The PDK used here is ASAP7 with modified .lib files: the timing, capacitance and power values were changed, while the .lef, .gds and wire RC files are unchanged. All results below are for the modified .lib, and differ from what the original PDK gives.

===== config.mk =====
export PLATFORM = asap7
export DESIGN_NAME = pbit_sampler_array
export DESIGN_NICKNAME = d
export VERILOG_FILES = /design/src/rtl/pbit_sampler_array.sv
export SDC_FILE = /design/constraint.sdc
export NUM_CORES = 1
export LEC_CHECK = 0
export ABC_AREA = 1
export BC_NLDM_LIB_FILES = /design/modified/asap7sc7p5t_AO_RVT_FF_nldm_211120.lib /design/modified/asap7sc7p5t_INVBUF_RVT_FF_nldm_220122.lib /design/modified/asap7sc7p5t_OA_RVT_FF_nldm_211120.lib /design/modified/asap7sc7p5t_SIMPLE_RVT_FF_nldm_211120.lib /design/modified/asap7sc7p5t_SEQ_RVT_FF_nldm_220123.lib
export BUFFER_PORTS_ARGS = -buffer_cell BUFx2_ASAP7_75t_R
export CORE_UTILIZATION = 44
export CORNER = BC
export CTS_BUF_LIST = BUFx4_ASAP7_75t_R BUFx8_ASAP7_75t_R BUFx16f_ASAP7_75t_R
export DETAILED_ROUTE_END_ITERATION = 16
export PLACE_DENSITY_LB_ADDON = 0.25
export RECOVER_POWER = 50
export SYNTH_ARGS = -nofsm -noshare
export SYNTH_HDL_FRONTEND = slang
export SYNTH_SLANG_ARGS = --single-unit

===== constraint.sdc =====
# times in ps, capacitances in fF
create_clock -name clk -period 320 [get_ports clk]
set_input_delay 32 -clock clk [delete_from_list [all_inputs] [get_ports clk]]
set_output_delay 32 -clock clk [all_outputs]
set_load 5 [all_outputs]

===== src/rtl/pbit_sampler_array.sv =====
// Sequential Gibbs sampler: each enabled RUN cycle turns one p-bit's 4-bit activation into a spin
// by comparing it with a 4-bit LFSR draw, so that P(1) = act/16.
module pbit_sampler_array #(
   parameter int unsigned N    = 5,
   parameter logic [15:0] SEED = 16'hACE1
) (
   input  logic           clk,
   input  logic           rst,
   input  logic           en,
   input  logic           start,
   input  logic [7:0]     sweeps,
   input  logic [4*N-1:0] act,
   input  logic [N-1:0]   clamp_mask,
   input  logic [N-1:0]   clamp_val,
   output logic [N-1:0]   state,
   output logic [3:0]     upd_idx,
   output logic           busy,
   output logic           done,
   output logic [7:0]     sweep_cnt
);

   // A zero seed would lock the LFSR at zero forever.
   localparam logic [15:0] LfsrInit = (SEED == 16'h0000) ? 16'h0001 : SEED;
   localparam logic [3:0]  LastIdx  = 4'(N - 1);

   typedef enum logic [1:0] {StIdle, StRun, StDone} fsm_e;

   fsm_e         r_fsm;
   fsm_e         w_fsm_next;
   logic [15:0]  r_lfsr;
   logic [15:0]  w_lfsr_next;
   logic [N-1:0] r_state;
   logic [N-1:0] w_state_next;
   logic [3:0]   r_idx;
   logic [7:0]   r_cnt;
   logic [7:0]   r_target;
   logic [7:0]   w_cnt_inc;
   logic [3:0]   w_act_sel;
   logic         w_mask_sel;
   logic         w_val_sel;
   logic         w_sample;
   logic         w_step;
   logic         w_last;
   logic         w_launch;

   assign w_step      = (r_fsm == StRun) && en;
   assign w_last      = (r_idx == LastIdx);
   assign w_cnt_inc   = r_cnt + 8'd1;
   assign w_launch    = (r_fsm == StIdle) && start && (sweeps != 8'd0);
   assign w_lfsr_next = {1'b0, r_lfsr[15:1]} ^ (r_lfsr[0] ? 16'hB400 : 16'h0000);

   // Select the activation and clamp controls of the bit in its update slot.
   always_comb begin
      w_act_sel  = 4'd0;
      w_mask_sel = 1'b0;
      w_val_sel  = 1'b0;
      for (int i = 0; i < N; i++) begin
         if (r_idx == 4'(i)) begin
            w_act_sel  = act[4*i +: 4];
            w_mask_sel = clamp_mask[i];
            w_val_sel  = clamp_val[i];
         end
      end
   end

   assign w_sample = w_mask_sel ? w_val_sel : (w_act_sel > r_lfsr[3:0]);

   always_comb begin
      w_state_next = r_state;
      for (int i = 0; i < N; i++) begin
         if (r_idx == 4'(i)) begin
            w_state_next[i] = w_sample;
         end
      end
   end

   always_ff @(posedge clk or posedge rst) begin
      if (rst) begin
         r_fsm <= StIdle;
      end else begin
         r_fsm <= w_fsm_next;
      end
   end

   always_comb begin
      w_fsm_next = r_fsm;
      unique case (r_fsm)
         StIdle: begin
            if (start) begin
               w_fsm_next = (sweeps != 8'd0) ? StRun : StDone;
            end
         end
         StRun: begin
            if (w_step && w_last && (w_cnt_inc == r_target)) begin
               w_fsm_next = StDone;
            end
         end
         StDone:  w_fsm_next = StIdle;
         default: w_fsm_next = StIdle;
      endcase
   end

   always_comb begin
      busy = (r_fsm == StRun);
      done = (r_fsm == StDone);
   end

   always_ff @(posedge clk or posedge rst) begin
      if (rst) begin
         r_state  <= '0;
         r_idx    <= 4'd0;
         r_cnt    <= 8'd0;
         r_target <= 8'd0;
         r_lfsr   <= LfsrInit;
      end else if (w_launch) begin
         r_target <= sweeps;
         r_idx    <= 4'd0;
         r_cnt    <= 8'd0;
      end else if (w_step) begin
         r_state <= w_state_next;
         r_lfsr  <= w_lfsr_next;
         if (w_last) begin
            r_idx <= 4'd0;
            r_cnt <= w_cnt_inc;
         end else begin
            r_idx <= r_idx + 4'd1;
         end
      end
   end

   assign state     = r_state;
   assign upd_idx   = r_idx;
   assign sweep_cnt = r_cnt;

endmodule


===== asap7_excerpts/config.mk =====
# Some lines of asap7/config.mk
# A value set with ?= is a default, which the design's own settings replace.
export DONT_USE_CELLS          = *x1p*_ASAP7* *xp*_ASAP7*
export DONT_USE_CELLS          += SDF* ICG*
export MIN_ROUTING_LAYER       ?= M2
export MIN_CLK_ROUTING_LAYER   ?= M4
export MAX_ROUTING_LAYER       ?= M7

===== asap7_excerpts/tech.lef =====
# Some lines of asap7/lef/asap7_tech_1x_201209.lef
LAYER M2
  TYPE ROUTING ;
  DIRECTION HORIZONTAL ;
  WIDTH 0.018 ;
  PITCH 0.045 0.036 ;
END M2
LAYER M3
  TYPE ROUTING ;
  DIRECTION VERTICAL ;
  PITCH 0.036 ;
  WIDTH 0.018 ;
END M3
LAYER M4
  TYPE ROUTING ;
  DIRECTION HORIZONTAL ;
  PITCH 0.048 ;
  WIDTH 0.024 ;
END M4
LAYER M5
  TYPE ROUTING ;
  DIRECTION VERTICAL ;
  PITCH 0.048 ;
  WIDTH 0.024 ;
END M5
LAYER M6
  TYPE ROUTING ;
  DIRECTION HORIZONTAL ;
  PITCH 0.064 ;
  WIDTH 0.032 ;
END M6
LAYER M7
  TYPE ROUTING ;
  DIRECTION VERTICAL ;
  PITCH 0.064 ;
  WIDTH 0.032 ;
  TYPE ROUTING ;
  DIRECTION VERTICAL ;
END M7
# Some lines of asap7/lef/asap7sc7p5t_28_R_1x_220121a.lef
SITE asap7sc7p5t
  CLASS CORE ;
  SIZE 0.054 BY 0.270 ;
END asap7sc7p5t

===== asap7_excerpts/setRC.tcl =====
# Some lines of asap7/setRC.tcl
# kohm/um and fF/um, for estimates until the routed wires are extracted.
set_layer_rc -layer M2 -resistance 4.62311E-02 -capacitance 1.84542E-01
set_layer_rc -layer M3 -resistance 3.63251E-02 -capacitance 1.53955E-01
set_layer_rc -layer M4 -resistance 2.03083E-02 -capacitance 1.89434E-01
set_layer_rc -layer M5 -resistance 1.93005E-02 -capacitance 1.71593E-01
set_layer_rc -layer M6 -resistance 1.18619E-02 -capacitance 1.76146E-01
set_layer_rc -layer M7 -resistance 1.25311E-02 -capacitance 1.47030E-01
set_wire_rc -signal -resistance 3.23151E-02 -capacitance 1.73323E-01
set_wire_rc -clock -resistance 5.13971E-02 -capacitance 1.44549E-01

===== asap7_excerpts/modified/cells.lib =====
/* modified .lib: these are not the original PDK's values */
/* An excerpt, not the whole library; the values are the modified ones that the flow read. It holds,
   for a selection of cell families, the type with the most total area after synthesis (run 1). Some
   cells of the worst setup path after synthesis (run 1) are included. Some of that path's arcs have
   their delay table, with only the index points near the path's slews and loads. The other tables
   are samples, cut to their first index points. All files have the units and conditions of the
   first. Other cells, attributes and tables are omitted. */
/* /design/modified/asap7sc7p5t_AO_RVT_FF_nldm_211120.lib (modified) */
library (asap7sc7p5t_AO_RVT_FF_nldm_211120) {
  delay_model : table_lookup;
  capacitive_load_unit (1,ff);
  leakage_power_unit : "1pW";
  time_unit : "1ps";
  voltage_unit : "1V";
  nom_voltage : 0.77;
  lu_table_template (delay_template_7x7_x1) {
    variable_1 : input_net_transition;
    variable_2 : total_output_net_capacitance;
  }
  power_lut_template (power_template_7x7_x1) {
    variable_1 : input_transition_time;
    variable_2 : total_output_net_capacitance;
  }
  cell (AOI21x1_ASAP7_75t_R) {
    area : 0.11664;
    leakage_power () {
      value : 113.11;
    }
    pin (Y) {
      direction : output;
      function : "(!A1 * !B) + (!A2 * !B)";
      timing () {
        related_pin : "A2";
        timing_sense : negative_unate;
        timing_type : combinational;
        cell_rise (delay_template_7x7_x1) {
          index_1 ("20, 40");
          index_2 ("0.36, 0.72");
          values ( \
            "9.30098, 10.4787", \
            "11.6359, 13.055" \
          );
        }
      }
      internal_power () {
        related_pin : "B";
        when : "(!A1 * !A2)";
        rise_power (power_template_7x7_x1) {
          index_1 ("5, 10");
          index_2 ("0.36, 0.72, 1.44");
          values ( \
            "0.402752, 0.408682, 0.414844", \
            "0.395974, 0.399264, 0.405067" \
          );
        }
      }
    }
    pin (A1) {
      direction : input;
      capacitance : 1.37617;
    }
    pin (A2) {
      direction : input;
      capacitance : 1.20964;
    }
    pin (B) {
      direction : input;
      capacitance : 1.3782;
    }
  }
}
/* /design/modified/asap7sc7p5t_INVBUF_RVT_FF_nldm_220122.lib (modified) */
library (asap7sc7p5t_INVBUF_RVT_FF_nldm_211120) {
  lu_table_template (delay_template_7x7_x1) {
    variable_1 : input_net_transition;
    variable_2 : total_output_net_capacitance;
  }
  cell (BUFx2_ASAP7_75t_R) {
    area : 0.0729;
    leakage_power () {
      value : 120.9;
    }
    pin (Y) {
      direction : output;
      function : "A";
      timing () {
        related_pin : "A";
        timing_sense : positive_unate;
        timing_type : combinational;
        cell_rise (delay_template_7x7_x1) {
          index_1 ("5, 10");
          index_2 ("1.44, 2.88");
          values ( \
            "12.5763, 14.8429", \
            "14.0875, 16.3483" \
          );
        }
      }
    }
    pin (A) {
      direction : input;
      capacitance : 0.628976;
    }
  }
  cell (INVx1_ASAP7_75t_R) {
    area : 0.04374;
    leakage_power () {
      value : 44.358;
    }
    pin (Y) {
      direction : output;
      function : "!A";
    }
    pin (A) {
      direction : input;
      capacitance : 0.74525;
    }
  }
  cell (INVx3_ASAP7_75t_R) {
    area : 0.0729;
    pin (Y) {
      direction : output;
      function : "!A";
      timing () {
        related_pin : "A";
        timing_sense : negative_unate;
        timing_type : combinational;
        cell_rise (delay_template_7x7_x1) {
          index_1 ("10, 20, 40");
          index_2 ("2.88, 5.76, 11.52");
          values ( \
            "8.04074, 11.0482, 16.8198", \
            "10.5125, 14.4576, 20.5772", \
            "14.0537, 19.3625, 27.3996" \
          );
        }
      }
    }
    pin (A) {
      direction : input;
      capacitance : 2.1358;
    }
  }
}
/* /design/modified/asap7sc7p5t_OA_RVT_FF_nldm_211120.lib (modified) */
library (asap7sc7p5t_OA_RVT_FF_nldm_211120) {
  lu_table_template (delay_template_7x7_x1) {
    variable_1 : input_net_transition;
    variable_2 : total_output_net_capacitance;
  }
  cell (OAI21x1_ASAP7_75t_R) {
    area : 0.11664;
    leakage_power () {
      value : 173.076;
    }
    pin (Y) {
      direction : output;
      function : "(!A1 * !A2) + (!B)";
      timing () {
        related_pin : "A1";
        timing_sense : negative_unate;
        timing_type : combinational;
        cell_rise (delay_template_7x7_x1) {
          index_1 ("5, 10, 20");
          index_2 ("0.72, 1.44, 2.88");
          values ( \
            "11.1312, 13.9285, 19.3406", \
            "13.3291, 16.0825, 21.5112", \
            "16.9972, 20.4028, 26.2179" \
          );
        }
      }
    }
    pin (A1) {
      direction : input;
      capacitance : 1.7225;
    }
    pin (A2) {
      direction : input;
      capacitance : 1.4997;
    }
    pin (B) {
      direction : input;
      capacitance : 1.91666;
    }
  }
}
/* /design/modified/asap7sc7p5t_SIMPLE_RVT_FF_nldm_211120.lib (modified) */
library (asap7sc7p5t_SIMPLE_RVT_FF_nldm_250407) {
  lu_table_template (delay_template_7x7) {
    variable_1 : input_net_transition;
    variable_2 : total_output_net_capacitance;
  }
  power_lut_template (power_template_7x7) {
    variable_1 : input_transition_time;
    variable_2 : total_output_net_capacitance;
  }
  cell (AND2x2_ASAP7_75t_R) {
    area : 0.08748;
    cell_leakage_power : 160.846;
    leakage_power () {
      value : 160.846;
    }
    pin (Y) {
      direction : output;
      function : "(A * B)";
      timing () {
        related_pin : "A";
        timing_sense : positive_unate;
        timing_type : combinational;
        cell_rise (delay_template_7x7) {
          index_1 ("5, 10, 20");
          index_2 ("1.44, 2.88, 5.76");
          values ( \
            "20.6703, 24.2097, 30.3151", \
            "22.05, 25.586, 31.6834", \
            "24.5123, 28.067, 34.1825" \
          );
        }
      }
    }
    pin (A) {
      direction : input;
      capacitance : 0.576838;
    }
    pin (B) {
      direction : input;
      capacitance : 0.588551;
    }
  }
  cell (NAND2x1_ASAP7_75t_R) {
    area : 0.08748;
    cell_leakage_power : 171.604;
    leakage_power () {
      value : 171.604;
    }
    pin (Y) {
      direction : output;
      function : "(!A) + (!B)";
      timing () {
        related_pin : "A";
        timing_sense : negative_unate;
        timing_type : combinational;
        cell_rise (delay_template_7x7) {
          index_1 ("5, 10, 20");
          index_2 ("0.72, 1.44, 2.88");
          values ( \
            "7.28964, 9.17177, 12.8303", \
            "8.83034, 10.7237, 14.4072", \
            "11.5566, 13.8094, 17.6382" \
          );
        }
      }
    }
    pin (A) {
      direction : input;
      capacitance : 1.29478;
    }
    pin (B) {
      direction : input;
      capacitance : 1.29666;
    }
  }
  cell (NOR2x1_ASAP7_75t_R) {
    area : 0.08748;
    cell_leakage_power : 77.5252;
    leakage_power () {
      value : 77.5252;
    }
    pin (Y) {
      direction : output;
      function : "(!A * !B)";
      timing () {
        related_pin : "B";
        timing_sense : negative_unate;
        timing_type : combinational;
        cell_rise (delay_template_7x7) {
          index_1 ("20, 40");
          index_2 ("1.44, 2.88, 5.76");
          values ( \
            "11.7835, 16.2047, 23.6232", \
            "14.9547, 20.7277, 29.7892" \
          );
        }
      }
      internal_power () {
        related_pin : "B";
        rise_power (power_template_7x7) {
          index_1 ("5, 10, 20");
          index_2 ("0.72, 1.44");
          values ( \
            "0.413772, 0.423334", \
            "0.40314, 0.41107", \
            "0.401261, 0.405285" \
          );
        }
      }
    }
    pin (A) {
      direction : input;
      capacitance : 1.29643;
    }
    pin (B) {
      direction : input;
      capacitance : 1.31399;
    }
  }
  cell (OR4x1_ASAP7_75t_R) {
    area : 0.10206;
    cell_leakage_power : 150.238;
    leakage_power () {
      value : 150.238;
    }
    pin (Y) {
      direction : output;
      function : "(A) + (B) + (C) + (D)";
      timing () {
        related_pin : "A";
        timing_sense : positive_unate;
        timing_type : combinational;
        cell_rise (delay_template_7x7) {
          index_1 ("5, 10, 20");
          index_2 ("0.72, 1.44");
          values ( \
            "16.7147, 20.1658", \
            "19.1029, 22.5582", \
            "22.3951, 25.9192" \
          );
        }
      }
    }
    pin (A) {
      direction : input;
      capacitance : 0.729192;
    }
    pin (B) {
      direction : input;
      capacitance : 0.681146;
    }
    pin (C) {
      direction : input;
      capacitance : 0.679691;
    }
    pin (D) {
      direction : input;
      capacitance : 0.699792;
    }
  }
  cell (TIEHIx1_ASAP7_75t_R) {
    area : 0.04374;
    cell_leakage_power : 1.1416;
    leakage_power () {
      value : 1.1416;
    }
    pin (H) {
      direction : output;
      function : "1";
    }
  }
  cell (XOR2x2_ASAP7_75t_R) {
    area : 0.16038;
    cell_leakage_power : 315.44;
    leakage_power () {
      value : 315.44;
    }
    pin (Y) {
      direction : output;
      function : "(A * !B) + (!A * B)";
      timing () {
        related_pin : "A";
        timing_sense : non_unate;
        timing_type : combinational;
        cell_rise (delay_template_7x7) {
          index_1 ("5, 10");
          index_2 ("1.44, 2.88");
          values ( \
            "22.7668, 25.3148", \
            "24.2129, 26.765" \
          );
        }
      }
    }
    pin (A) {
      direction : input;
      capacitance : 1.13524;
    }
    pin (B) {
      direction : input;
      capacitance : 1.23318;
    }
  }
}
/* /design/modified/asap7sc7p5t_SEQ_RVT_FF_nldm_220123.lib (modified) */
library (asap7sc7p5t_SEQ_RVT_FF_nldm_220123) {
  lu_table_template (delay_template_7x7) {
    variable_1 : input_net_transition;
    variable_2 : total_output_net_capacitance;
  }
  power_lut_template (passive_power_template_7x1) {
    variable_1 : input_transition_time;
  }
  cell (DFFASRHQNx1_ASAP7_75t_R) {
    area : 0.37908;
    leakage_power () {
      value : 286.006;
    }
    pin (QN) {
      direction : output;
      function : "IQN";
      timing () {
        related_pin : "CLK";
        timing_sense : non_unate;
        timing_type : rising_edge;
        cell_rise (delay_template_7x7) {
          index_1 ("5, 10");
          index_2 ("2.88, 5.76, 11.52");
          values ( \
            "45.3793, 54.8637, 70.9975", \
            "46.8767, 56.3592, 72.5292" \
          );
        }
      }
    }
    pin (CLK) {
      direction : input;
      capacitance : 0.488057;
      internal_power () {
        when : "(!D * !RESETN * !SETN * !QN)";
        rise_power (passive_power_template_7x1) {
          index_1 ("5, 10");
          values ( \
            "0.431505, 0.425261" \
          );
        }
      }
    }
    pin (D) {
      direction : input;
      capacitance : 0.604726;
    }
    pin (RESETN) {
      direction : input;
      capacitance : 0.778822;
    }
    pin (SETN) {
      direction : input;
      capacitance : 1.12953;
    }
    ff (IQN,IQNN) {
      clear : "!SETN";
      clocked_on : "CLK";
      next_state : "!D";
      preset : "!RESETN";
    }
  }
}

(results with the modified .lib)
======== Yosys cells after proc, flatten, opt, wreduce, memory -nomap -nowiden ========
Index checks and enable logic that the tools add are counted.
word-level totals
  flip-flop bits (word level) ............. 43
  logic and storage cells ................. 68
cells by class
  add/subtract/negate cells ............... 2
  bitwise logic cells ..................... 2
  order comparisons ....................... 1
  reduce and logical (&&, ||, !) cells .... 18
  mux-type cells .......................... 26
  equal/unequal tests ..................... 9
operators with widths
  cell                   count
  $mux W4                8
  $mux W8                3
  $mux W16               1
  $xor A15 B16 Y16       1
  $reduce_and A3 Y1      5
  $mux W1                10
  $add A8 B1 Y8 const B  1
  $eq A4 B2 Y1 const B   2
  $eq A8 B8 Y1           1
  $reduce_bool A8 Y1     1
  $mux W2                3
  $reduce_and A2 Y1      3
  $logic_and A1 B1 Y1    5
  $add A4 B1 Y4 const B  1
  $eq A4 B1 Y1 const B   1
  $eq A4 B3 Y1 const B   1
  $gt A4 B4 Y1           1
  $logic_not A4 Y1       1
  $pmux W2 S2            1
  $reduce_bool A2 Y1     2
  $eq A2 B1 Y1 const B   1
  $eq A2 B2 Y1 const B   1
  $logic_not A2 Y1       1
  $ne A2 B1 Y1 const B   1
  other kinds (2)        2

======== Depth between registers and ports, before layout ========
Gate-level depths: netlist (run 1).
  depth after elaboration ................. 8
  depth in mapped cells ................... 13
  mapped depth without buffers ............ 12

======== Least setup slack after synthesis (run 1) ========
Ideal clock, no wire load.
  kind .................................... register to register
  start point ............................. reg r_idx[3] (netlist: upd_idx[3])
  end point ............................... reg r_state[4] (netlist: state[4])
  arrival ................................. 216.8 ps
  period minus slack after synthesis ...... 231.8 ps
  path slack .............................. 88.2 ps
  buffers on the path ..................... 0
  cell stages (with the launch flop) ...... 12
  library setup time ...................... 14.9 ps
  cell sequence ........................... DFFASRHQNx1 > INVx2 > NOR2x1 > NAND2x2 > INVx3 > AO22x1 > NOR2x1 > NAND2x1 > NAND2x1 > NAND2x1 > AOI21x1 > AOI21x1
between the ends
  longest elaborated chain between the ends .. 8
  elaborated cells between the ends (all ways) .. 22
  classes of those cells .................. order compare (1); eq/ne (4); mux (15); reduce/logical (2)
ends and longest elaborated chain
  element                   line  text
  start: declaration        34    logic [3:0] r_idx;
  start signal: assignment  126   r_idx <= r_idx + 4'd1;
  $logic_not A4 Y1          58    if (r_idx == 4'(i)) begin
  $mux W4 (5 in series)     58
  $gt A4 B4 Y1              66    assign w_sample = w_mask_sel ? w_val_sel : (w_act_sel > r_lfsr[3:0]);
  $mux W1                   66
  end signal: assignment    120   r_state <= w_state_next;
  end: declaration          32    logic [N-1:0] r_state;
Several ways; a longest one is shown, not always the timed one.
A chain may end at the register's enable or synchronous reset.

======== Worst setup path in the final report (run 1) ========
  start point ............................. reg r_idx[2] (netlist: upd_idx[2])
  end point ............................... reg r_state[4] (netlist: state[4])
Same word-level chain as after synthesis.

======== Cells and area after synthesis (run 1), for the excerpt's cell types ========
cells by type
  library cell      count  area (sq um)
  DFFASRHQNx1       43     16.300
  NOR2x1            54     4.724
  AOI21x1           21     2.449
  XOR2x2            13     2.085
  NAND2x1           22     1.925
  INVx1             40     1.750
  AND2x2            10     0.875
  BUFx2             7      0.510
  OAI21x1           2      0.233
  INVx3             3      0.219
  OR4x1             1      0.102
  TIEHIx1           1      0.044
  other types (17)  80     9.783
  total             297    40.999

======== Cell delays on the worst setup path before layout (run 1) ========
Ideal clock, no wire load.
launch
  kind .................................... register to register
  clock arrival at the launching flip-flop .. 0.0 ps
arcs
  library cell  arc      transitions  input slew (ps)  load capacitance (fF)  arc delay (ps)
  DFFASRHQNx1   CLK->QN  rise->rise   0.0              4.78                   50.2
  INVx2         A->Y     rise->fall   37.5             8.19                   23.7
  NOR2x1        B->Y     fall->rise   30.6             4.68                   23.8
  NAND2x2       B->Y     rise->fall   34.0             7.77                   18.0
  INVx3         A->Y     fall->rise   24.5             5.64                   15.4
  AO22x1        B1->Y    rise->rise   19.0             1.31                   19.3
  NOR2x1        B->Y     rise->fall   12.8             1.25                   9.1
  NAND2x1       A->Y     fall->rise   12.8             1.29                   11.2
  NAND2x1       B->Y     rise->fall   13.2             1.30                   7.8
  NAND2x1       B->Y     fall->rise   9.9              1.21                   8.6
  AOI21x1       A2->Y    rise->fall   13.3             6.05                   18.3
  AOI21x1       A2->Y    fall->rise   31.2             0.60                   11.5
end of the path
  arrival ................................. 216.8 ps
  data required time ...................... 305.1 ps
  path slack .............................. 88.2 ps

(results with the modified .lib)
==> reports/results.txt, run 1 <==
Status -> completed
Remaining DRCs -> 0
Number of DRC markers after the initial detailed-route iteration -> 70
Share of layout cells above drive strength 1 -> 28.25%
Comb pwr share -> 54.9%
Ys Warns -> 1
Avg Cell Area, Syn -> 0.1380 sq um
Placer Congestion -> 0.5202
Routed M2 length -> 320 microns
Initial core utilization -> 45.14%
Fin area -> 49.32 sq um
WP data required -> 348 ps
RSZ-0062 raised after global routing -> no
DR pass1 iterations -> 4
Clk sinks -> 43
TNS Setup -> 0 ps
Fin Hold WS -> 2.455 ps
Reg power frac -> 37.0%
Fin crit share -> 79.48%
Clock Root Buffer -> BUFx4
ANT cells -> 0
Leakage -> 0.03964 uW
Maximum capacitance violations -> 0
Hpwl dp -> 616.1 microns
Power Internal -> 699.2 uW
Die area -> 135.8 sq um
# fillers -> 514
Max Slew Vio Count -> 0
Die Y -> 11.65 microns
Highest metal used -> M5
Antenna-violating nets left -> 0
Gr ovfl total -> 0
Startpoint types -> register
Yosys top cell by area -> DFFASRHQNx1
Yosys top cell area share -> 39.76%
Dpl ws -> 67.34 ps
Clock group share of total power -> 8.1%
Final min period -> 254.3 ps
WP buf/inv -> 0
P&R area growth vs syn -> 20.31%
Vias in the first global route -> 2574
CP cell instances -> NAND2x2, NOR2x1, NAND2x1, NAND2x1, AO21x1, NOR2x1, NAND2x1, NOR2x1, AOI21x1, AOI21x1
CP delay by family, top -> simple AND/OR/NAND/NOR gates
Switch Pwr -> 567.5 uW
Crit end category -> register
Power per cell area -> 25680 nW/um^2
WL M3 -> 343 microns
Clock transition at path regs -> 17 ps
Post-Route Skew -> 2.124 ps
Placement Cell Area -> 48.65 sq um
Clock Tree Buf Depth -> 2
CTS tree -> done
Setup ws final -> 65.66 ps
Hold/Removal Path Class -> input port to register
Worst VDD drop -> 5.756 mV
M4 WL -> 84 microns
Fin. Hold Viols -> 0
Switching fraction of total power -> 44.80%
DR vias -> 2766
Max Freq -> 3932 MHz
Core area -> 90.83 sq um
Number of cell rows -> 35
Detailed Route WL -> 769 microns
GRT Total Usage -> 7.151%
Mapped Area -> 41.00 sq um
Crit Path Category -> register to register
CP Data Arrival Time -> 282 ps
CP peak stage delay -> 65 ps
Setup slack, reg-to-reg -> 66 ps
First-pass GRT wire length -> 1260 microns
Input/output buffers -> 60
Pin count of the biggest net entering global routing -> 26
IO Count -> 61
Max-slew headroom -> 41.68%
Synth top area cells -> DFFASRHQNx1 40%, NOR2x1 12%, AOI21x1 6.0%
Crit-path max FO -> 7
Seq cells post-synth -> 43
Die width -> 11.65 microns
Seq/Total Area, Yosys -> 39.76%
H-tree levels -> 2
Worst-margin pin slew -> 186.6 ps
Layout net count -> 442
Post-Synthesis Cells -> 297
CP max-delay cell -> DFFASRHQNx1
Setup Buffers After CTS -> 0
Number of setup violations in the final report -> 0
CTS Hold Bufs -> 0
Synth unique cells -> 29
Clk Latency, worst-skew pair -> 41 ps
Post_cts resized -> 0
Number of buffers created by CTS -> 5
Routed wire per std cell -> 1.636 microns
Drt via density -> 5.885
[cells in the mapped netlist]
cell,n
INVx1,40
AO221x1,1
AND3x1,4
NOR2x1,54
AND2x2,10
AOI211x1,2
NOR2x2,1
XOR2x2,13
AOI21x1,21
OR4x1,1
BUFx2,7
NAND2x2,4
INVx4,2
AO21x1,27
AOI22x1,2
TIEHIx1,1
NOR3x1,6
INVx2,2
AO32x1,7
OAI21x1,2
DFFASRHQNx1,43
AO22x1,1
NAND3x1,11
OA21x2,2
AO31x2,2
BUFx6f,3
NAND2x1,22
XNOR2x2,3
INVx3,3
[cell families (layout without fill, tap and decap cells)]
family                 count (synthesis)  after routing  synth area share, %
AO/OA/AOI/OAI                         67             67                18.17
other                                  1             43               0.1067
buffers and inverters                 57            118                7.824
flip-flops                            43             43                39.76
XOR/XNOR                              16             16                6.259
AND/OR/NAND/NOR                      113            113                27.88
[per-layer routing]
layer  vias up  track usage (%)
M1        1107                -
M2        1495            18.00
M5           0            1.898
M4          19            2.128
M7           -                0
M3         145            13.13
M6           0                0
[through the flow]
stage	cells	total power (uW)	util, %
6_report	470	1267	54.30
5_1_grt	470	1315	54.30
4_1_cts	470	1276	54.32
3_5_place_dp	463	1176	53.56
3_3_place_gp	463	1172	53.56
2_1_floorplan	339	1104	-
[power by group through the flow]
stage / Sequential [uW] / Clock [uW] / Combinational, uW
global route: 474 / 109 / 732
finish: 469 / 102 / 696
global placement: 475 / 0 / 696
CTS: 470 / 104 / 702
floorplan: 448 / 0 / 656
detailed placement: 477 / 0 / 699
[layout make-up]
type,instances,area [sq um],share of cell area [%]
Clock inverter,1,0.07290,0.1478
Inverter,47,2.260,4.582
Clock buffer,6,0.6124,1.242
Sequential cell,43,16.30,33.05
Multi-Input combinational cell,196,21.45,43.48
Tap cell,70,2.041,4.138
Tie cell,43,1.881,3.813
Timing Repair Buffer,64,4.709,9.548
[layout by cell type (no fill, tap or decap), types with 7 or more instances in the layout]
master | netlist | routed
AND2x2 | 10 | 10
AO21x1 | 27 | 27
BUFx2 | 7 | 61
NAND3x1 | 11 | 11
XOR2x2 | 13 | 13
INVx1 | 40 | 40
NAND2x1 | 22 | 22
TIEHIx1 | 1 | 43
DFFASRHQNx1 | 43 | 43
AOI21x1 | 21 | 21
AO32x1 | 7 | 7
NOR2x1 | 54 | 54
[final timing paths]
kind | from | end | cells after the start
min in group asynchronous | rst | sweep_cnt[2]$_DFFE_PP0P_ | 2
setup / recovery | upd_idx[2]$_DFFE_PP0P_ | state[4]$_DFFE_PP0P_ | 10
setup reg to reg | upd_idx[2]$_DFFE_PP0P_ | state[4]$_DFFE_PP0P_ | 10
hold / removal | sweeps[3] | r_target[3]$_DFFE_PP0P_ | 2
max in group asynchronous | rst | r_fsm[0]$_DFFE_PP0P_ | 3
hold reg to reg | r_lfsr[8]$_DFFE_PP0P_ | r_lfsr[7]$_DFFE_PP1P_ | 1
[state kept, by name (all words and copies together), names as in the netlist]
name / cells
r_lfsr: 16
r_target: 8
sweep_cnt: 8
state: 5
upd_idx: 4
r_fsm: 2
No activity file was read; power rests on OpenSTA's default activity.
==> run 2: changes to the inputs <==
Settings changed: ABC_AREA 1 to 0.
Clock period 320 ps to 225 ps, I/O delays scaled along.
(results with the modified .lib)
==> run 2 against run 1 <==
- the flow now finishes with violations (negative setup slack)
- synthesized cell count shrank 1.7%
- clock power increased by 78%
- via count up 19%
- hold slack worse by 1.1 ps
- fmax down 18%
- largest power group unchanged
- area after synthesis fell by 3.3%
- final cell count rose by 13%
- sequential share of layout area fell by 3.6 points
- critical path type unchanged
- global-route usage increased by 1.2 points
- setup slack worse by 150 ps
- cell area grew 12%
- combinational power increased by 74%
==> reports/results.txt, run 2 <==
Status -> complete, but fails checks
Failing checks -> negative setup slack
Clk sinks -> 43 (unchanged)
ANT cells -> 0 (unchanged)
Seq/Total Area, Yosys -> 41.13% (+1.4 points)
First-pass GRT wire length -> 1466 microns (+16%)
Max-slew headroom -> 65.21% (+24 points)
Initial core utilization -> 45.68% (+0.54 points)
Largest Register -> r_lfsr
Vias in the first global route -> 3192 (+24%)
Synth unique cells -> 30 (+3.4%)
FF-to-FF Start -> sweep_cnt[2]$_DFFE_PP0P_
Maximum capacitance violations -> 0 (unchanged)
Setup slack, reg-to-reg -> -85 ps (-150 ps)
Synth top area cells -> DFFASRHQNx1 41%, OA21x2 5.9%, AND2x2 5.7%
Die width -> 11.49 microns (-1.4%)
Avg Cell Area, Syn -> 0.1357 sq um (-1.7%)
Number of setup violations in the final report -> 15 (+15)
Most frequent cells in the layout -> 67 x BUFx2, 64 x BUFx3, 43 x DFFASRHQNx1, 43 x TIEHIx1
Commonest non-fill, non-tap cell in the layout -> BUFx2
Placer Congestion -> 0.5300 (+1.9%)
Pin count of the biggest net entering global routing -> 24 (-7.7%)
Fin area -> 55.33 sq um (+12%)
P&R area growth vs syn -> 39.63%
Number of cell rows -> 34 (-2.9%)
GRT Total Usage -> 8.373% (+1.2 points)
# fillers -> 487 (-5.3%)
Fin. Hold Viols -> 0 (unchanged)
Yosys top cell by area -> DFFASRHQNx1
Setup ws final -> -84.54 ps (-150.2 ps)
Remaining DRCs -> 0 (unchanged)
Yosys top cell area share -> 41.13% (+1.4 points)
Number of buffers created by CTS -> 5 (unchanged)
Leakage -> 0.05578 uW (+41%)
Input/output buffers -> 60 (unchanged)
Clk Latency, worst-skew pair -> 43 ps (about the same)
Fin Hold WS -> 1.375 ps (-1.080 ps)
Routed wire per std cell -> 1.697 microns (+3.7%)
WP data required -> 266 ps (-82 ps)
Fin crit share -> 137.6% (+58 points)
Startpoint types -> register
Seq cells post-synth -> 43 (unchanged)
Max Slew Vio Count -> 0 (unchanged)
Die Y -> 11.49 microns (-1.4%)
H-tree levels -> 2 (unchanged)
RR Endpoint -> r_fsm[0]$_DFFE_PP0P_
Synth cell count leaders -> 43 x DFFASRHQNx1, 28 x INVx1, 26 x AND2x2, 26 x NAND2x1, 25 x AO21x1
Final min period -> 309.5 ps (+55.20 ps)
Post-Route Skew -> 3.177 ps (+1.053 ps)
Synth Flop Type -> DFFASRHQNx1
Antenna-violating nets left -> 0 (unchanged)
Final core occ -> 63.78% (+9.5 points)
Clock Root Buffer -> BUFx4
Placement Cell Area -> 52.53 sq um (+8.0%)
CP max-delay cell -> OR4x2
Worst-margin pin slew -> 111.3 ps (-75.32 ps)
Hpwl dp -> 698.6 microns (+13%)
Power per cell area -> 37380 nW/um^2 (+46%)
Gr ovfl total -> 0 (unchanged)
Hold/Removal Path Class -> input port to asynchronous set/reset pin
TNS Setup -> -669.1 ps (-669.1 ps)
Area of the multi-input gates -> 21.26 sq um (-0.88%)
Die area -> 132.0 sq um (-2.8%)
Crit-path max FO -> 4 (-3)
Clock transition at path regs -> 20 ps (+3 ps)
CP peak stage delay -> 58 ps (-8 ps)
Share of layout cells above drive strength 1 -> 51.19% (+23 points)
CP cell instances -> OR4x2, OR3x2, BUFx3, NOR2x2, OAI21x1, OA21x2, OR4x1, AO32x2
Max reg flops -> 16 (unchanged)
Core area -> 86.75 sq um (-4.5%)
CTS tree -> done
Most common cell in the netlist -> DFFASRHQNx1
Ys async rst share -> 100.0% (unchanged)
Number of DRC markers after the initial detailed-route iteration -> 69 (-1.4%)
Dpl ws -> -85.40 ps (-152.7 ps)
Worst VDD drop -> 9.978 mV (+73%)
CP Data Arrival Time -> 351 ps (+68 ps)
Post-Synthesis Cells -> 292 (-1.7%)
Worst reg-to-reg path cell count -> 8 (-2)
RSZ-0062 raised after global routing -> yes
Crit end category -> register
Drt via density -> 6.211 (+5.5%)
Clock Tree Buf Depth -> 2 (unchanged)
IO Count -> 61 (unchanged)
Detailed Route WL -> 901 microns (+17%)
Crit Path Category -> register to register
Layout net count -> 504 (+14%)
Max Freq -> 3231 MHz (-18%)
Reg area -> 16.30 sq um (unchanged)
DR pass1 iterations -> 4 (unchanged)
DR vias -> 3298 (+19%)
Ys Warns -> 1 (unchanged)
Mapped Area -> 39.63 sq um (-3.3%)
run 2: cell count changes in the layout (fill, tap and decap cells not counted), sizes merged, moves of 7 or more:
cell,change
AND2,+16
AND3,+17
BUF,+75
INV,-18
NAND3,-11
NOR2,-49
OA21,+21
OR2,+7
OR3,+8
XNOR2,+7
XOR2,-8
run 2: timing repair:
action                                 4_1_cts  5_1_grt
hold buffers                                 0        4
gates resized for setup                     13        6
pin swaps                                   10        3
endpoints found under the hold margin        0        4
setup buffers                                9        4
setup endpoints to repair                   17       16
gates cloned                                 0        1
run 2: layout make-up:
type | instances | area share (%)
multi-input cells | 202 | 38.42
flip-flops and latches | 43 | 29.46
repair buffers | 139 | 21.05
well taps | 68 | 3.584
tie cells | 43 | 3.399
inverters | 28 | 2.345
clock buffers | 6 | 1.502
clock inverters | 2 | 0.2372
run 2: metal layers:
metal	vias up	part of all wire (%)	track usage, %	wire length, microns
M7	-	0	0	0
M6	0	0	0	0
M5	0	1.9	1.679	17
M4	21	9.0	2.314	81
M3	187	51	17.77	461
M2	1803	38	18.89	341
M1	1287	-	-	-
run 2: kinds of logic (layout without fill, tap and decap cells):
family | after synthesis | in the layout | synth area share [%]
simple gates | 103 | 103 | 23.29
compound gates | 84 | 84 | 22.81
other cells | 1 | 43 | 0.1104
flops | 43 | 43 | 41.13
buf+inv | 46 | 175 | 6.586
xor+xnor | 15 | 15 | 6.071
run 2: through the flow:
step,power [uW],instances
after floorplan,1586,334
after detailed placement,1853,509
after global placement,1841,509
final,2068,531
after global routing,2127,531
after CTS,2061,525
run 2: report_power, final:
group | total, uW | switching, uW | leakage (uW) | internal [uW]
combinational | 1210 | 539 | 0.0470 | 670
clock | 182 | 102 | 0.00109 | 79.9
sequential | 677 | 108 | 0.00764 | 570
run 2: how the worst max path moves through the flow:
stage,from,to,slack (ps)
after floorplan,sweep_cnt[1]$_DFFE_PP0P_,r_fsm[0]$_DFFE_PP0P_,-117
after global placement,sweep_cnt[2]$_DFFE_PP0P_,r_fsm[0]$_DFFE_PP0P_,-82
after detailed placement,sweep_cnt[3]$_DFFE_PP0P_,r_fsm[0]$_DFFE_PP0P_,-85
after CTS,sweep_cnt[1]$_DFFE_PP0P_,r_fsm[0]$_DFFE_PP0P_,-84
after global routing,sweep_cnt[2]$_DFFE_PP0P_,r_fsm[0]$_DFFE_PP0P_,-92
final,sweep_cnt[2]$_DFFE_PP0P_,r_fsm[0]$_DFFE_PP0P_,-85
run 2: worst max-delay path, delay by kind of cell (launching register included):
family	cells	cell delay (ps)
and+or+nand+nor	4	174
DFF	1	45
buffers and inverters	1	20
AOI/OAI and AO/OA	3	66
==> run 3: changes to the inputs <==
Settings changed: ABC_AREA 0 to 1, REMOVE_ABC_BUFFERS from default to 1.
(results with the modified .lib)
==> run 3 against run 2 <==
- the run now ends clean
- highest routed layer unchanged
- critical endpoint is now state[3]$_DFFE_PP0P_
- clock power is essentially flat
- largest power group unchanged
- power is 5.6% lower
- setup slack better by 89 ps
- wire length is 12% lower
- non-clock buffer count shrank 39
- cell area shrank 3.9%
- fmax increased by 40%
==> reports/results.txt, run 3 (same netlist as run 1, synthesis figures left out) <==
CP Data Arrival Time -> 260 ps (-91 ps)
Critical Path Most Common Cell -> NAND2x1
Routed wire per std cell -> 1.564 microns (-7.8%)
RSZ-0062 raised after global routing -> yes
Gr ovfl total -> 0 (unchanged)
Placer Congestion -> 0.5488 (+3.5%)
Share of layout cells above drive strength 1 -> 35.47% (-16 points)
WP data required -> 264 ps (-2 ps)
Power per cell area -> 36740 nW/um^2 (-1.7%)
Status -> completed
FF-to-FF Start -> upd_idx[0]$_DFFE_PP0P_
# fillers -> 511 (+4.9%)
Worst-margin pin slew -> 105.6 ps (-5.671 ps)
Area of the multi-input gates -> 21.74 sq um (+2.3%)
DR pass1 iterations -> 3 (-1)
Comb pwr share -> 58.3% (-0.2 points)
Clock group share of total power -> 9.2% (+0.4 points)
Maximum capacitance violations -> 0 (unchanged)
Crit end category -> register
Core area -> 90.83 sq um (+4.7%)
Startpoint types -> register
Max-slew headroom -> 66.99% (+1.8 points)
H-tree levels -> 2 (unchanged)
Clock Root Buffer -> BUFx4
Antenna-violating nets left -> 0 (unchanged)
Input/output buffers -> 60 (unchanged)
Die area -> 135.8 sq um (+2.8%)
Fin crit share -> 98.06% (-40 points)
Clock Tree Buf Depth -> 2 (unchanged)
Switch Pwr -> 858.1 uW (+15%)
Worst reg-to-reg path cell count -> 12 (+4)
TNS Setup -> 0 ps (+669.1 ps)
ANT cells -> 0 (unchanged)
GRT Total Usage -> 7.349% (-1.0 points)
Largest Register -> r_lfsr
CP cell instances -> BUFx6f, NAND2x2, INVx3, NAND2x2, INVx3, AO22x1, NOR2x1, NAND2x1, NAND2x1, NAND2x1, AOI21x1, AOI21x1
Reg power frac -> 32.5% (-0.2 points)
Remaining DRCs -> 0 (unchanged)
Die width -> 11.65 microns (+1.4%)
Worst VDD drop -> 8.437 mV (-15%)
Initial core utilization -> 45.14% (-0.54 points)
CP max-delay cell -> DFFASRHQNx1
Die Y -> 11.65 microns (+1.4%)
Setup ws final -> 4.360 ps (+88.90 ps)
Max Slew Vio Count -> 0 (unchanged)
Hpwl dp -> 638.2 microns (-8.6%)
Placement Cell Area -> 50.67 sq um (-3.6%)
Drt via density -> 5.830 (-6.1%)
Pin count of the biggest net entering global routing -> 23 (-4.2%)
Reg area -> 16.30 sq um (unchanged)
Max Freq -> 4532 MHz (+40%)
Vias in the first global route -> 2857 (-10%)
P&R area growth vs syn -> 29.66%
Layout net count -> 478 (-5.2%)
Detailed Route WL -> 793 microns (-12%)
First-pass GRT wire length -> 1313 microns (-10%)
Final core occ -> 58.52% (-5.3 points)
CP peak stage delay -> 47 ps (-11 ps)
Fin area -> 53.16 sq um (-3.9%)
Crit Path Category -> register to register
Commonest non-fill, non-tap cell in the layout -> BUFx2
Fin. Hold Viols -> 0 (unchanged)
IO Count -> 61 (unchanged)
Power Internal -> 1095 uW (-17%)
Crit-path max FO -> 5 (+1)
CTS tree -> done
Dpl ws -> -1.749 ps (+83.66 ps)
DR vias -> 2956 (-10%)
Clk sinks -> 43 (unchanged)
Leakage -> 0.04544 uW (-19%)
Post-Route Skew -> 3.184 ps (+0.006920 ps)
Number of DRC markers after the initial detailed-route iteration -> 55 (-20%)
RR Endpoint -> state[3]$_DFFE_PP0P_
Clock transition at path regs -> 19 ps (about the same)
Max reg flops -> 16 (unchanged)
Clk Latency, worst-skew pair -> 43 ps (about the same)
Number of cell rows -> 35 (+2.9%)
Number of setup violations in the final report -> 0 (-15)
Most frequent cells in the layout -> 71 x BUFx2, 51 x NOR2x1, 43 x DFFASRHQNx1, 43 x TIEHIx1, 40 x INVx1
Switching fraction of total power -> 43.94% (+7.8 points)
Hold/Removal Path Class -> input port to asynchronous set/reset pin
Number of buffers created by CTS -> 5 (unchanged)
Final min period -> 220.6 ps (-88.90 ps)
Setup slack, reg-to-reg -> 4 ps (+89 ps)
[run 3: area by class of cell]
type | instances | share of cell area, %
multi-input combinational | 196 | 40.89
sequential | 43 | 30.66
timing repair buffer | 100 | 14.95
inverter | 47 | 4.306
tap | 70 | 3.840
tie | 43 | 3.538
clock buffer | 6 | 1.563
clock inverter | 2 | 0.2468
[run 3: repair_timing]
action	CTS	global route
resized for setup	1	6
setup endpoints to repair	5	6
endpoints found under the hold margin	8	0
hold buffers	8	0
gates cloned	0	0
setup buffers	0	7
pin swaps	3	3
[run 3: power groups by stage]
stage	sequential, uW	combinational [uW]	clock (uW)
after floorplan	668	873	0
after global placement	644	1080	0
after detailed placement	645	1090	0
after CTS	635	1100	184
after global routing	641	1190	190
final	634	1140	180
[run 3: worst max-delay path by stage]
stage / from / end / cells past startpoint
CTS: upd_idx[3]$_DFFE_PP0P_ / state[3]$_DFFE_PP0P_ / 9
detailed placement: upd_idx[3]$_DFFE_PP0P_ / state[3]$_DFFE_PP0P_ / 9
global placement: upd_idx[3]$_DFFE_PP0P_ / state[2]$_DFFE_PP0P_ / 9
floorplan: r_fsm[1]$_DFFE_PP0P_ / state[0]$_DFFE_PP0P_ / 5
global route: upd_idx[2]$_DFFE_PP0P_ / state[1]$_DFFE_PP0P_ / 12
finish: upd_idx[0]$_DFFE_PP0P_ / state[3]$_DFFE_PP0P_ / 12
[run 3: through the flow]
step | cells | total power [uW] | hold WS [ps]
6_report | 507 | 1953 | 1.227
5_1_grt | 507 | 2020 | 2.424
2_1_floorplan | 329 | 1541 | 25.43
3_5_place_dp | 484 | 1737 | 38.21
3_3_place_gp | 484 | 1724 | 37.33
4_1_cts | 500 | 1917 | 2.157
[run 3: layer usage]
layer | GRT usage [%] | routed length [microns] | vias up
M3 | 14.41 | 374 | 155
M6 | 0 | 0 | 0
M1 | - | - | 1180
M5 | 1.561 | 19 | 0
M7 | 0 | 0 | -
M4 | 2.247 | 90 | 20
M2 | 17.67 | 310 | 1601
[run 3: worst max-delay path, delay by kind of cell (launching register included)]
| family | cells | cell delay (ps) |
|---|---|---|
| AND/OR/NAND/NOR | 6 | 68 |
| AO/OA/AOI/OAI | 3 | 58 |
| flip-flops | 1 | 47 |
| buffers and inverters | 3 | 42 |
